File: src/rtl/rst_seq_pkg.sv
// Shared types and widths for the PCIe reset sequencer.
package rst_seq_pkg;

    localparam int CNT_W   = 16;
    localparam int RETRY_W = 4;

    typedef enum logic [2:0] {
        RESET     = 3'd0,
        WAIT_LOCK = 3'd1,
        HOLD      = 3'd2,
        WAIT_LINK = 3'd3,
        DEBOUNCE  = 3'd4,
        RUN       = 3'd5
    } state_t;

    function automatic logic core_released(input state_t s);
        return (s == WAIT_LINK) || (s == DEBOUNCE) || (s == RUN);
    endfunction

endpackage

File: src/rtl/sync_2ff.sv
// Two-flop synchronizer for a single asynchronous level signal.
module sync_2ff (
    input  logic clk,
    input  logic rst_n,
    input  logic d,
    output logic q
);

    logic meta;

    always_ff @(posedge clk or negedge rst_n) begin
        if (!rst_n) begin
            meta <= 1'b0;
            q    <= 1'b0;
        end else begin
            meta <= d;
            q    <= meta;
        end
    end

endmodule

File: src/rtl/pcie_rst_seq.sv
// PCIe core/user reset sequencer: PLL lock hold, link-up debounce, optional
// WAIT_LINK watchdog with retry counting (enabled by RST_SEQ_TIMEOUT_EN).
module pcie_rst_seq
    import rst_seq_pkg::*;
#(
    parameter int HOLD_CYCLES     = 16,
    parameter int DEBOUNCE_CYCLES = 8,
    parameter int TIMEOUT_CYCLES  = 65535
) (
    input  logic               sys_clk,
    input  logic               sys_rst_n,
    input  logic               pll_locked,
    input  logic               user_lnk_up,
    output logic               core_rst_n,
    output logic               user_rst_n,
    output logic [2:0]         state,
    output logic [RETRY_W-1:0] retry_cnt,
    output logic               timeout_err
);

    if (HOLD_CYCLES < 2 || DEBOUNCE_CYCLES < 2 || TIMEOUT_CYCLES < 1 || TIMEOUT_CYCLES > 65535) begin : g_param_check
        $error("pcie_rst_seq: parameter out of range");
    end

    localparam logic [CNT_W-1:0] HOLD_LAST = CNT_W'(HOLD_CYCLES - 1);
    localparam logic [CNT_W-1:0] DEB_LAST  = CNT_W'(DEBOUNCE_CYCLES - 1);

    state_t           state_q, state_d;
    logic [CNT_W-1:0] cnt_q;
    logic             lock_s;
    logic             core_q, user_q;

    sync_2ff u_lock_sync (
        .clk   (sys_clk),
        .rst_n (sys_rst_n),
        .d     (pll_locked),
        .q     (lock_s)
    );

`ifdef RST_SEQ_TIMEOUT_EN
    localparam logic [CNT_W-1:0] TIMEOUT_LAST = CNT_W'(TIMEOUT_CYCLES - 1);
    logic timeout_hit;
`endif

    always_comb begin
        state_d = state_q;
`ifdef RST_SEQ_TIMEOUT_EN
        timeout_hit = 1'b0;
`endif
        case (state_q)
            RESET:     state_d = WAIT_LOCK;
            WAIT_LOCK: if (lock_s) state_d = HOLD;
            HOLD:      if (cnt_q == HOLD_LAST) state_d = WAIT_LINK;
            WAIT_LINK: begin
                if (user_lnk_up) begin
                    state_d = DEBOUNCE;
                end
`ifdef RST_SEQ_TIMEOUT_EN
                else if (cnt_q == TIMEOUT_LAST) begin
                    state_d     = HOLD;
                    timeout_hit = 1'b1;
                end
`endif
            end
            DEBOUNCE: begin
                if (!user_lnk_up)          state_d = WAIT_LINK;
                else if (cnt_q == DEB_LAST) state_d = RUN;
            end
            RUN:       if (!user_lnk_up) state_d = WAIT_LINK;
            default:   state_d = RESET;
        endcase
        // Loss of lock wins over every other transition once out of RESET.
        if (state_q inside {WAIT_LOCK, HOLD, WAIT_LINK, DEBOUNCE, RUN} && !lock_s) begin
            state_d = WAIT_LOCK;
`ifdef RST_SEQ_TIMEOUT_EN
            timeout_hit = 1'b0;
`endif
        end
    end

    always_ff @(posedge sys_clk or negedge sys_rst_n) begin
        if (!sys_rst_n) begin
            state_q <= RESET;
            cnt_q   <= '0;
            core_q  <= 1'b0;
            user_q  <= 1'b0;
        end else begin
            state_q <= state_d;
            core_q  <= core_released(state_d);
            user_q  <= (state_d == RUN);
            if (state_d != state_q)  cnt_q <= '0;
            else if (cnt_q != '1)    cnt_q <= cnt_q + 1'b1;
        end
    end

`ifdef RST_SEQ_TIMEOUT_EN
    logic [RETRY_W-1:0] retry_q;
    logic               err_q;

    always_ff @(posedge sys_clk or negedge sys_rst_n) begin
        if (!sys_rst_n) begin
            retry_q <= '0;
            err_q   <= 1'b0;
        end else if (timeout_hit) begin
            err_q <= 1'b1;
            if (retry_q != '1) retry_q <= retry_q + 1'b1;
        end
    end

    assign retry_cnt   = retry_q;
    assign timeout_err = err_q;
`else
    assign retry_cnt   = '0;
    assign timeout_err = 1'b0;
`endif

    assign core_rst_n = core_q;
    assign user_rst_n = user_q;
    assign state      = state_q;

endmodule

File: config.mk
export PLATFORM = asap7
export DESIGN_NAME = pcie_rst_seq
export DESIGN_NICKNAME = d
export VERILOG_FILES = /design/src/rtl/rst_seq_pkg.sv /design/src/rtl/sync_2ff.sv /design/src/rtl/pcie_rst_seq.sv
export SDC_FILE = /design/constraint.sdc
export NUM_CORES = 1
export LEC_CHECK = 0
export BUFFER_PORTS_ARGS = -buffer_cell BUFx2_ASAP7_75t_R
export CAP_MARGIN = 20
export CELL_PAD_IN_SITES_DETAIL_PLACEMENT = 0
export CELL_PAD_IN_SITES_GLOBAL_PLACEMENT = 1
export CORE_ASPECT_RATIO = 0.75
export CORE_UTILIZATION = 45
export CORNER = WC
export CTS_CLUSTER_DIAMETER = 40
export DETAILED_ROUTE_END_ITERATION = 10
export GPL_ROUTABILITY_DRIVEN = 0
export MAX_ROUTING_LAYER = M5
export PLACE_DENSITY_LB_ADDON = 0.1
export SLEW_MARGIN = 0
export SYNTH_ARGS = -nofsm -noshare
export SYNTH_HDL_FRONTEND = slang
export SYNTH_HIERARCHICAL = 1
export SYNTH_MINIMUM_KEEP_SIZE = 0
export SYNTH_SLANG_ARGS = --single-unit
File: constraint.sdc
# times in ps, capacitances in fF
create_clock -name sys_clk -period 540 [get_ports sys_clk]
set_clock_uncertainty 15 [all_clocks]
set_input_delay 54 -clock sys_clk [delete_from_list [all_inputs] [get_ports sys_clk]]
set_output_delay 54 -clock sys_clk [all_outputs]
set_load 1 [all_outputs]
File: asap7_excerpts/config.mk
# Excerpt of asap7/config.mk
# The design's config.mk overrides what is set with ?=.
export DONT_USE_CELLS          = *x1p*_ASAP7* *xp*_ASAP7*
export DONT_USE_CELLS          += SDF* ICG*
export IO_PLACER_H             ?= M4
export IO_PLACER_V             ?= M5
export PLACE_DENSITY ?= 0.60
export MIN_ROUTING_LAYER       ?= M2
export MIN_CLK_ROUTING_LAYER   ?= M4
export MAX_ROUTING_LAYER       ?= M7
File: asap7_excerpts/tech.lef
# Excerpt of asap7/lef/asap7_tech_1x_201209.lef
LAYER M2
  TYPE ROUTING ;
  DIRECTION HORIZONTAL ;
  WIDTH 0.018 ;
  PITCH 0.045 0.036 ;
END M2
LAYER M3
  TYPE ROUTING ;
  DIRECTION VERTICAL ;
  PITCH 0.036 ;
  WIDTH 0.018 ;
END M3
LAYER M4
  TYPE ROUTING ;
  DIRECTION HORIZONTAL ;
  PITCH 0.048 ;
  WIDTH 0.024 ;
END M4
LAYER M5
  TYPE ROUTING ;
  DIRECTION VERTICAL ;
  PITCH 0.048 ;
  WIDTH 0.024 ;
END M5
LAYER M6
  TYPE ROUTING ;
  DIRECTION HORIZONTAL ;
  PITCH 0.064 ;
  WIDTH 0.032 ;
END M6
LAYER M7
  TYPE ROUTING ;
  DIRECTION VERTICAL ;
  PITCH 0.064 ;
  WIDTH 0.032 ;
  TYPE ROUTING ;
  DIRECTION VERTICAL ;
END M7
# Excerpt of asap7/lef/asap7sc7p5t_28_R_1x_220121a.lef
SITE asap7sc7p5t
  CLASS CORE ;
  SIZE 0.054 BY 0.270 ;
END asap7sc7p5t
File: asap7_excerpts/setRC.tcl
# Excerpt of asap7/setRC.tcl
# Resistance in kohm and capacitance in fF, per um of wire. Final timing uses extracted values instead.
set_layer_rc -layer M2 -resistance 4.62311E-02 -capacitance 1.84542E-01
set_layer_rc -layer M3 -resistance 3.63251E-02 -capacitance 1.53955E-01
set_layer_rc -layer M4 -resistance 2.03083E-02 -capacitance 1.89434E-01
set_layer_rc -layer M5 -resistance 1.93005E-02 -capacitance 1.71593E-01
set_layer_rc -layer M6 -resistance 1.18619E-02 -capacitance 1.76146E-01
set_layer_rc -layer M7 -resistance 1.25311E-02 -capacitance 1.47030E-01
set_wire_rc -signal -resistance 3.23151E-02 -capacitance 1.73323E-01
set_wire_rc -clock -resistance 5.13971E-02 -capacitance 1.44549E-01
File: asap7_excerpts/cells.lib
/* Parts of the Liberty data used for synthesis and timing (excerpt, values as in the source). It
   holds, for a selection of cell families, the type with the most instances after synthesis of the
   first run. It also covers part of the worst setup path after synthesis of the first run. Delay
   tables are given for some arcs of that path. Of an arc's conditions, only those that set its
   delay on the path are kept. Units and nominal conditions, the same in each file, are given once.
   Everything else is left out. */
/* asap7/lib/NLDM/asap7sc7p5t_INVBUF_RVT_SS_nldm_220122.lib.gz */
library (asap7sc7p5t_INVBUF_RVT_SS_nldm_211120) {
  delay_model : table_lookup;
  capacitive_load_unit (1,ff);
  leakage_power_unit : "1pW";
  time_unit : "1ps";
  voltage_unit : "1V";
  nom_temperature : 100;
  nom_voltage : 0.63;
  operating_conditions (PVT_0P63V_100C) {
    process : 1;
    temperature : 100;
    voltage : 0.63;
  }
  cell (BUFx2_ASAP7_75t_R) {
    area : 0.0729;
    leakage_power () {
      value : 1885.9;
    }
    pin (Y) {
      direction : output;
      function : "A";
    }
    pin (A) {
      direction : input;
      capacitance : 0.5065;
    }
  }
  cell (INVx1_ASAP7_75t_R) {
    area : 0.04374;
    leakage_power () {
      value : 707.158;
    }
    pin (Y) {
      direction : output;
      function : "!A";
    }
    pin (A) {
      direction : input;
      capacitance : 0.578766;
    }
  }
}
/* asap7/lib/NLDM/asap7sc7p5t_SEQ_RVT_SS_nldm_220123.lib */
library (asap7sc7p5t_SEQ_RVT_SS_nldm_220123) {
  cell (DFFASRHQNx1_ASAP7_75t_R) {
    area : 0.37908;
    leakage_power () {
      value : 4004.39;
    }
    pin (QN) {
      direction : output;
      function : "IQN";
    }
    pin (CLK) {
      direction : input;
      capacitance : 0.433982;
    }
    pin (D) {
      direction : input;
      capacitance : 0.527811;
    }
    pin (RESETN) {
      direction : input;
      capacitance : 0.704025;
    }
    pin (SETN) {
      direction : input;
      capacitance : 1.02641;
    }
    ff (IQN,IQNN) {
      clear : "!SETN";
      clocked_on : "CLK";
      next_state : "!D";
      preset : "!RESETN";
    }
  }
}
/* asap7/lib/NLDM/asap7sc7p5t_SIMPLE_RVT_SS_nldm_211120.lib.gz */
library (asap7sc7p5t_SIMPLE_RVT_SS_nldm_211120) {
  lu_table_template (delay_template_7x7_x1) {
    variable_1 : input_net_transition;
    variable_2 : total_output_net_capacitance;
  }
  cell (AND3x1_ASAP7_75t_R) {
    area : 0.08748;
    leakage_power () {
      value : 1507.8;
    }
    pin (Y) {
      direction : output;
      function : "(A * B * C)";
    }
    pin (A) {
      direction : input;
      capacitance : 0.548668;
    }
    pin (B) {
      direction : input;
      capacitance : 0.511133;
    }
    pin (C) {
      direction : input;
      capacitance : 0.510343;
    }
  }
  cell (OR5x2_ASAP7_75t_R) {
    area : 0.13122;
    pin (Y) {
      direction : output;
      function : "(A) + (B) + (C) + (D) + (E)";
      timing () {
        related_pin : "D";
        timing_sense : positive_unate;
        timing_type : combinational;
        cell_fall (delay_template_7x7_x1) {
          index_1 ("5, 10, 20, 40, 80, 160, 320");
          index_2 ("1.44, 2.88, 5.76, 11.52, 23.04, 46.08, 92.16");
          values ( \
            "85.4688, 93.5867, 106.211, 126.066, 158.811, 217.523, 330.113", \
            "86.6821, 94.8134, 107.386, 127.276, 160.079, 218.74, 331.315", \
            "88.6876, 96.8144, 109.426, 129.215, 162.089, 220.744, 333.31", \
            "91.9698, 100.117, 112.712, 132.496, 165.384, 224.076, 336.602", \
            "97.7525, 105.874, 118.489, 138.252, 171.129, 229.793, 342.385", \
            "106.543, 115.04, 127.752, 147.893, 180.928, 239.758, 352.234", \
            "118.947, 127.742, 141.188, 161.925, 195.939, 255.293, 368.268" \
          );
        }
      }
    }
    pin (A) {
      direction : input;
      capacitance : 0.482378;
    }
    pin (B) {
      direction : input;
      capacitance : 0.432073;
    }
    pin (C) {
      direction : input;
      capacitance : 0.430421;
    }
    pin (D) {
      direction : input;
      capacitance : 0.432765;
    }
    pin (E) {
      direction : input;
      capacitance : 0.470521;
    }
  }
  cell (XNOR2x2_ASAP7_75t_R) {
    area : 0.16038;
    leakage_power () {
      value : 3279.96;
    }
    pin (Y) {
      direction : output;
      function : "(A * B) + (!A * !B)";
    }
    pin (A) {
      direction : input;
      capacitance : 0.902191;
    }
    pin (B) {
      direction : input;
      capacitance : 0.858791;
    }
  }
  cell (XOR2x2_ASAP7_75t_R) {
    area : 0.16038;
    pin (Y) {
      direction : output;
      function : "(A * !B) + (!A * B)";
      timing () {
        related_pin : "B";
        timing_sense : negative_unate;
        timing_type : combinational;
        when : "A";
        cell_rise (delay_template_7x7_x1) {
          index_1 ("5, 10, 20, 40, 80, 160, 320");
          index_2 ("1.44, 2.88, 5.76, 11.52, 23.04, 46.08, 92.16");
          values ( \
            "48.0497, 54.0224, 64.3337, 83.3886, 120.534, 194.388, 341.919", \
            "49.7618, 55.7399, 66.0487, 85.1053, 122.241, 196.098, 343.629", \
            "53.2917, 59.2748, 69.5745, 88.6406, 125.774, 199.636, 347.158", \
            "59.9333, 65.8999, 76.2168, 95.2754, 132.416, 206.286, 353.81", \
            "69.838, 75.7896, 86.1243, 105.15, 142.285, 216.159, 363.678", \
            "83.8464, 89.8655, 100.182, 119.226, 156.364, 230.307, 377.755", \
            "102.934, 108.948, 119.326, 138.453, 175.631, 249.431, 397.015" \
          );
        }
      }
    }
    pin (A) {
      direction : input;
      capacitance : 0.847255;
    }
    pin (B) {
      direction : input;
      capacitance : 0.901156;
    }
  }
}
# Word level (Yosys, flattened, before mapping)
# Cells that the tools add are included.
# word_totals
register_bits	23
inputBits	4
output_inout_bits	10
wordCells	36
# classes
add_sub_neg	1
n_eq_ne	12
mux	10
reduce_logical	7
# ops
op	n
16-bit 2-to-1 mux	2
3-bit 2-to-1 mux	7
3-bit one-hot mux with 6 select lines	1
16-bit by 1-bit adder with 16-bit output (second input constant)	1
16-bit by 3-bit == test with 1-bit output (second input constant)	1
16-bit by 4-bit == test with 1-bit output (second input constant)	1
16-bit != test (second input constant)	1
3-bit == test (second input constant)	4
3-bit by 2-bit == test with 1-bit output (second input constant)	3
5-bit nonzero test	1
3-bit by 1-bit == test with 1-bit output (second input constant)	1
3-bit logical NOT	1
3-bit != test	1
1-bit logical OR	2
2-bit nonzero test	1
1-bit logical AND	1
1-bit logical NOT	1

# Depth between registers and ports, before layout
# Gate-level depths: netlist of the first run.
# depth
depth_word	8
ltp_mapped	7
mapped_depth_nobuf	6

# Hierarchy
# Netlist of the first run, hierarchy kept.
# modules_own_cells
mod	n_inst	cells_per_inst	area_each_um2	seq_area_each_um2
pcie_rst_seq	1	137	18.560	7.961
sync_2ff	1	5	0.948	0.758

# Least setup slack after synthesis of the first run
# No wires, ideal clock.
# synth_path
kind	register -> register
from	reg cnt_q[3]
to	reg cnt_q[13]
setup_ps	35.5
arrival_time_ps	448.8
required_ps	489.5
setup_slack_ps	40.7
path_stages_with_launch	6
n_path_buf	0
path_cell_list	DFFASRHQNx1 OR4x2 OR4x2 OR5x2 XOR2x2 AND3x1
# synth_between
elab_chain_cells	7
# synth_lines
element	line_no	source
start, declared	pcie_rst_seq.sv:29	logic [CNT_W-1:0] cnt_q;
start signal, assigned	pcie_rst_seq.sv:92	else if (cnt_q != '1) cnt_q <= cnt_q + 1'b1;
16-bit by 3-bit == test with 1-bit output	pcie_rst_seq.sv:67	else if (cnt_q == DEB_LAST) state_d = RUN;
3-bit 2-to-1 mux	pcie_rst_seq.sv:67	
3-bit 2-to-1 mux	pcie_rst_seq.sv:66	if (!user_lnk_up) state_d = WAIT_LINK;
3-bit one-hot mux with 6 select lines	pcie_rst_seq.sv:50	case (state_q)
3-bit 2-to-1 mux	pcie_rst_seq.sv:73	if (state_q inside {WAIT_LOCK, HOLD, WAIT_LINK, DEBOUNCE, RUN} && !lock_s) begin
3-bit != test	pcie_rst_seq.sv:91	if (state_d != state_q) cnt_q <= '0;
16-bit 2-to-1 mux / 2-bit nonzero test (equally long branches)	n/a	
# Several ways; a longest one is shown, not always the timed one. The select of a mux whose other input is x is not followed.
# A chain may end at the register's enable or synchronous reset.

# Worst setup path after layout of the first run
# layout_path
from	reg cnt_q[1]
to	reg cnt_q[13]
# Same word-level chain as after synthesis.

# Use of the excerpt's cells after synthesis of the first run
# synth_cells_by_type
lib_cell	n	total_area_um2
DFFASRHQNx1	23	8.719
AND3x1	19	1.662
INVx1	19	0.831
BUFx2	13	0.948
XNOR2x2	7	1.123
XOR2x2	1	0.160
OR5x2	1	0.131
types not in the excerpt (21)	59	5.934
all cells	142	19.508

# Slew, load and delay along the worst setup path after synthesis of the first run
# No wires, ideal clock.
# synth_launch
kind	register -> register
launch_clock_arrival_ps	0.0
# synth_path_arcs
lib_cell	pins	edges	input_slew_ps	load_fF	cell_delay_ps	t_out_ps
DFFASRHQNx1	CLK -> QN	rise -> fall	0.0	3.07	103.4	103.4
OR4x2	D -> Y	fall -> fall	61.9	2.52	85.3	188.7
OR4x2	C -> Y	fall -> fall	34.2	3.39	84.2	272.9
OR5x2	D -> Y	fall -> fall	38.9	0.89	88.7	361.6
XOR2x2	B -> Y	fall -> rise	29.4	0.51	52.6	414.2
AND3x1	C -> Y	rise -> rise	14.1	0.53	34.7	448.8
# synth_capture
arrival_time_ps	448.8
required_ps	489.5
setup_slack_ps	40.7

==> impl_metrics.env, run 1 <==
export IMPL_status="finished, final reports clean"
export IMPL_die_area_um2=74.0
export IMPL_end_kind="flop"
export IMPL_clock_latency_ps=70
export IMPL_fp_dieH_um=7.70
export IMPL_h_tree_depth=1
export IMPL_ys_top_cells_by_area="DFFASRHQNx1, AND3x1, XNOR2x2"
export IMPL_core_area_um2=40.8
export IMPL_r2r_start="cnt_q[1]"
export IMPL_dp_slack_ps=39.9
export IMPL_ff_latch_area_um2=8.72
export IMPL_grt_pass1_vias=1193
export IMPL_path_class="reg2reg"
export IMPL_place_inst=208
export IMPL_place_detailed_hpwl_um=245
export IMPL_initial_core_util_pct=47.8
export IMPL_finalHoldViolCount=0
export IMPL_grt_pass1_wl_um=539
export IMPL_vias=1305
export IMPL_cts_num_sinks=23
export IMPL_period_share_pct=93.4
export IMPL_yosys_register_bits=23
export IMPL_synthDistinctLibCells=28
export IMPL_ant_nets=0
export IMPL_critical_path_max_stage_delay_ps=116
export IMPL_row_count=20
export IMPL_drive_above_1_share_pct=29.7
export IMPL_r2r_slack_ps=36
export IMPL_reg2reg_to="cnt_q[13]"
export IMPL_totalPowerFinal_uw=69.7
export IMPL_path_max_fanout=6
export IMPL_ir_worst_vdd_mv=1.05
export IMPL_syn_inst=142
export IMPL_fin_setup_tns_ps=0
export IMPL_netlist_area_um2=19.5
export IMPL_max_freq_mhz=1980
export IMPL_multiInputGateArea_um2=8.73
export IMPL_final_cell_count_no_fill=215
export IMPL_path_common_cell="OR4x2"
export IMPL_drv_cap=0
export IMPL_path_cells="OR4x2 > OR4x2 > OR5x2 > XOR2x2 > AND3x1"
export IMPL_cts_tree="built"
export IMPL_io_pins=14
export IMPL_synth_top_area_share_pct=44.7
export IMPL_cp_required_ps=574
export IMPL_period_minus_slack_ps=504
export IMPL_drc=0
export IMPL_clkPwrFrac_pct=23.9
export IMPL_num_antenna_cells=0
export IMPL_p_leak_nw=227
export IMPL_cts_setup_buffers=0
export IMPL_syn_area_per_cell_um2=0.137
export IMPL_die_w_um=9.60
export IMPL_cts_made_buffers=3
export IMPL_drt_iter0_drc=47
export IMPL_intPower_uw=43.9
export IMPL_switchingPower_uw=25.6
export IMPL_viasPerCell=6.07
export IMPL_max_slew_margin_pct=45.1
export IMPL_combPwrFrac_pct=31.2
export IMPL_seq_area_frac_synth_pct=44.7
export IMPL_synth_flop_cell="DFFASRHQNx1"
export IMPL_ys_warn_count=33
export IMPL_worstRegToRegCells=5
export IMPL_fin_nets=180
export IMPL_firstDrtPassIters=4
export IMPL_rsz0062_at_grt="no"
export IMPL_p_seq_share_pct=44.9
export IMPL_dr_wl_m3_um=148
export IMPL_fillers=229
export IMPL_wl_m4_um=25
export IMPL_grt_use_total_pct=7.57
export IMPL_wirelength_um=326
export IMPL_cellPowerDensity_nw_per_um2=3120
export IMPL_crit_path_top_delay_cell="DFFASRHQNx1"
export IMPL_fin_ws_ps=35.8
export IMPL_grt_max_degree=24
export IMPL_clk_pin_slew_ps=55
export IMPL_tightest_slew_ps=176
export IMPL_synth_top_cell_by_area="DFFASRHQNx1"
export IMPL_clk_path_buf_depth=2
export IMPL_p_sw_share_pct=36.7
export IMPL_area_growth_syn_to_layout_pct=14.6
export IMPL_m2Wirelength_um=149
export IMPL_setup_viol=0
export IMPL_wl_per_cell_um=1.52
export IMPL_synthArstFlopShare_pct=100
export IMPL_hp_class="in2async"
export IMPL_crit_path_start="cnt_q[1]"
export IMPL_critPathLaunchType="flop"
export IMPL_worstPathArrival_ps=538
export IMPL_grt_overflow_total=0
export IMPL_port_buffers=8
export IMPL_cts_root_buf="BUFx2"
export IMPL_slew_viol_final=0
==> cell usage after synthesis, types with 2 or more instances <==
cell          n
AND4x1        5
TIEHIx1       2
DFFASRHQNx1  23
OAI21x1       2
AOI21x1       2
AND2x2        4
AO21x1        5
OR4x1         3
XNOR2x2       7
OA21x2        4
OR4x2         4
NAND2x1       4
OA211x2       6
INVx1        19
AND3x1       19
NOR2x1        5
BUFx2        13
OR3x1         4
INVx3         2
==> timing repair <==
action,CTS,global route
resized for setup,0,0
hold buffers,3,0
hold endpoints to repair,24,0
==> power by group through the flow <==
stage                     logic (mW)  clock network, mW  registers [mW]
after global routing          0.0231             0.0186          0.0314
after detailed placement      0.0216                  0          0.0320
after CTS                     0.0219             0.0175          0.0312
after global placement        0.0212                  0          0.0320
after floorplan               0.0193                  0          0.0314
final                         0.0218             0.0167          0.0313
==> final cells by class <==
type                       instances  share of cell area (%)
sequential                        23                    39.0
timing repair buffer              17                    5.54
tie                               28                    5.48
clock buffer                       4                    1.30
multi-input combinational         82                    39.1
inverter                          21                    4.37
tap                               40                    5.22
==> cells by family after synthesis <==
group | Yosys count | synth area share [%]
AO/OA/AOI/OAI | 22 | 13.0
XOR/XNOR | 8 | 6.58
AND/OR/NAND/NOR | 52 | 25.2
flip-flops | 23 | 44.7
other | 3 | 0.673
buffers and inverters | 34 | 9.87
==> stage by stage <==
step	cell area, um2	hold slack (ps)	utilization [%]
6_report	22.4	3.79	54.8
5_1_grt	22.4	4.54	54.8
4_1_cts	22.4	3.80	54.8
3_5_place_dp	21.8	45.9	53.5
3_3_place_gp	21.8	46.0	53.5
2_1_floorplan	20.6	10.8	-
==> layer usage <==
layer  GRT usage, %  vias to the layer above  part of all wire [%]
M6                -                        0                     0
M4             2.17                        7                   7.7
M1                -                      516                     -
M3             10.5                       63                    45
M2             15.0                      719                    46
M5            0.771                        0                  0.92
M7                -                        -                     0
==> placed cells by master, fill, tap and decap left out, types with 2 or more instances in the layout <==
cell type and n:
NAND2x1 4, AOI21x1 2, TIEHIx1 23, AND4x1 5, DFFASRHQNx1 23, TIELOx1 5
NOR2x1 5, INVx1 19, AND2x2 4, AO21x1 5, OA211x2 6, AND3x1 19
OAI21x1 2, OR3x1 4, OA21x2 4, XNOR2x2 7, OR4x1 3, INVx3 2
OR4x2 4, BUFx2 21
==> critical path: cells and delay by family (launching register included) <==
| family | cells | cell delay, ps |
|---|---|---|
| XOR/XNOR | 1 | 53 |
| AND/OR/NAND/NOR | 4 | 299 |
| flip-flops | 1 | 116 |
==> registers in the layout, summed over array words and instances (netlist names) <==
signal            cells
cnt_q                16
state                 3
core_rst_n            1
u_lock_sync/meta      1
u_lock_sync/q         1
user_rst_n            1
==> how the worst max path moves through the flow <==
stage / slack (ps) / to
after floorplan: 41 / cnt_q[13]
after global placement: 44 / cnt_q[13]
after detailed placement: 40 / cnt_q[13]
after CTS: 37 / cnt_q[13]
after global routing: 29 / cnt_q[14]
final: 36 / cnt_q[13]
(Power assumes the default switching activity.)
==> run 2: changes to the inputs <==
--- a/config.mk
+++ b/config.mk
@@ -16,7 +16,7 @@
 export DETAILED_ROUTE_END_ITERATION = 10
 export GPL_ROUTABILITY_DRIVEN = 0
 export MAX_ROUTING_LAYER = M5
-export PLACE_DENSITY_LB_ADDON = 0.1
+export PLACE_DENSITY = 0.76
 export SLEW_MARGIN = 0
 export SYNTH_ARGS = -nofsm -noshare
 export SYNTH_HDL_FRONTEND = slang
==> run 2 against run 1 <==
Against the previous run:
- clock-buffer cell count stayed put
- first-iteration DRC count fell by 64%
- sequential power is essentially flat
- final cell count fell by 0.47%
- global-route usage is 0.078 points lower
- combinational power barely moved
- sequential share of layout area is 0.13 points higher
- die area unchanged
- critical endpoint unchanged
==> impl_metrics.env, run 2 (synthesis results as in run 1) <==
export IMPL_place_detailed_hpwl_um=239
export IMPL_setup_viol=0
export IMPL_io_pins=14
export IMPL_hold_ws_ps=2.80
export IMPL_drt_iter0_drc=17
export IMPL_worstPathArrival_ps=542
export IMPL_port_buffers=8
export IMPL_drv_cap=0
export IMPL_end_kind="flop"
export IMPL_clock_latency_ps=72
export IMPL_rsz0062_at_grt="no"
export IMPL_path_cells="OR4x2 > OR4x2 > OR5x2 > XOR2x2 > AND3x1"
export IMPL_cts_num_sinks=23
export IMPL_period_minus_slack_ps=511
export IMPL_core_area_um2=40.8
export IMPL_ir_worst_vdd_mv=1.00
export IMPL_die_w_um=9.60
export IMPL_hp_class="in2async"
export IMPL_cts_root_buf="BUFx2"
export IMPL_period_share_pct=94.6
export IMPL_final_cell_count_no_fill=214
export IMPL_initial_core_util_pct=47.8
export IMPL_place_inst=207
export IMPL_fin_nets=179
export IMPL_path_buf_inv=0
export IMPL_fin_setup_tns_ps=0
export IMPL_num_antenna_cells=0
export IMPL_path_max_fanout=6
export IMPL_largest_reg_flops=16
export IMPL_fp_dieH_um=7.70
export IMPL_finalHoldViolCount=0
export IMPL_row_count=20
export IMPL_wirelength_um=326
export IMPL_drc=0
export IMPL_cts_setup_buffers=0
export IMPL_layout_common_cells="DFFASRHQNx1, TIEHIx1, BUFx2"
export IMPL_h_tree_depth=1
export IMPL_grt_max_degree=24
export IMPL_ant_nets=0
export IMPL_cts_tree="built"
export IMPL_dp_slack_ps=38.5
export IMPL_critPathLaunchType="flop"
export IMPL_grt_overflow_total=0
export IMPL_area_growth_syn_to_layout_pct=14.2
export IMPL_status="finished, final reports clean"
export IMPL_totalPowerFinal_uw=70.1
export IMPL_path_class="reg2reg"
export IMPL_max_slew_margin_pct=43.6
export IMPL_path_common_cell="OR4x2"
export IMPL_regMostFlops="cnt_q"
export IMPL_die_area_um2=74.0
export IMPL_tightest_slew_ps=180
export IMPL_firstDrtPassIters=3
export IMPL_grt_use_total_pct=7.49
export IMPL_grt_pass1_wl_um=533
export IMPL_max_freq_mhz=1960
export IMPL_vias=1347
export IMPL_cp_required_ps=571
export IMPL_slew_viol_final=0
export IMPL_wl_per_cell_um=1.52
export IMPL_clk_pin_slew_ps=55
export IMPL_grt_pass1_vias=1191
export IMPL_cts_made_buffers=3
export IMPL_drive_above_1_share_pct=29.3
export IMPL_cellPowerDensity_nw_per_um2=3140
export IMPL_crit_path_top_delay_cell="DFFASRHQNx1"
export IMPL_critical_path_max_stage_delay_ps=118
export IMPL_p_leak_nw=226
export IMPL_fin_ws_ps=29.1
export IMPL_viasPerCell=6.29
export IMPL_crit_family="simple AND/OR/NAND/NOR gates"
export IMPL_clk_path_buf_depth=2
run 2: repair_timing:
item | CTS | global route
hold buffers | 3 | 0
resized for setup | 0 | 0
hold endpoints to repair | 24 | 0
run 2: path summary, 6_finish.rpt:
check                                  from          endpoint  slack [ps]  cells past startpoint
max                                cnt_q[1]         cnt_q[13]          29                      5
min reg2reg                u_lock_sync/meta     u_lock_sync/q          59                      1
min in group sys_clk             pll_locked  u_lock_sync/meta          12                      3
min                               sys_rst_n          cnt_q[1]           3                      2
max reg2reg                        cnt_q[1]         cnt_q[13]          29                      5
max in group asynchronous         sys_rst_n          state[2]         465                      2
run 2: power by group:
group | switching (mW) | leakage [nW] | internal, mW
Clock | 0.0112 | 3.77 | 0.00588
Combinational | 0.0119 | 177 | 0.00951
Sequential | 0.00293 | 44.9 | 0.0284
run 2: per-stage QoR:
step / area (um2) / utilization (%)
after floorplan: 20.6 / -
after global placement: 21.8 / 53.3
after detailed placement: 21.8 / 53.3
after CTS: 22.3 / 54.6
after global routing: 22.3 / 54.6
final: 22.3 / 54.6
run 2: metal layers:
layer | share of wire (%) | GRT usage (%) | up-vias | wire, um
M7 | 0 | - | - | 0
M6 | 0 | - | 0 | 0
M5 | 1.5 | 1.36 | 0 | 5
M4 | 9.2 | 2.17 | 9 | 30
M3 | 46 | 10.5 | 75 | 150
M2 | 43 | 14.2 | 749 | 140
M1 | - | - | 514 | -
run 2: final cells by class:
class                   instances  area [um2]
clock buffers                   4       0.292
flip-flops and latches         23        8.72
well taps                      40        1.17
inverters                      21       0.977
tie cells                      28        1.22
multi-input cells              82        8.73
repair buffers                 16        1.17
fillers                       214        18.5
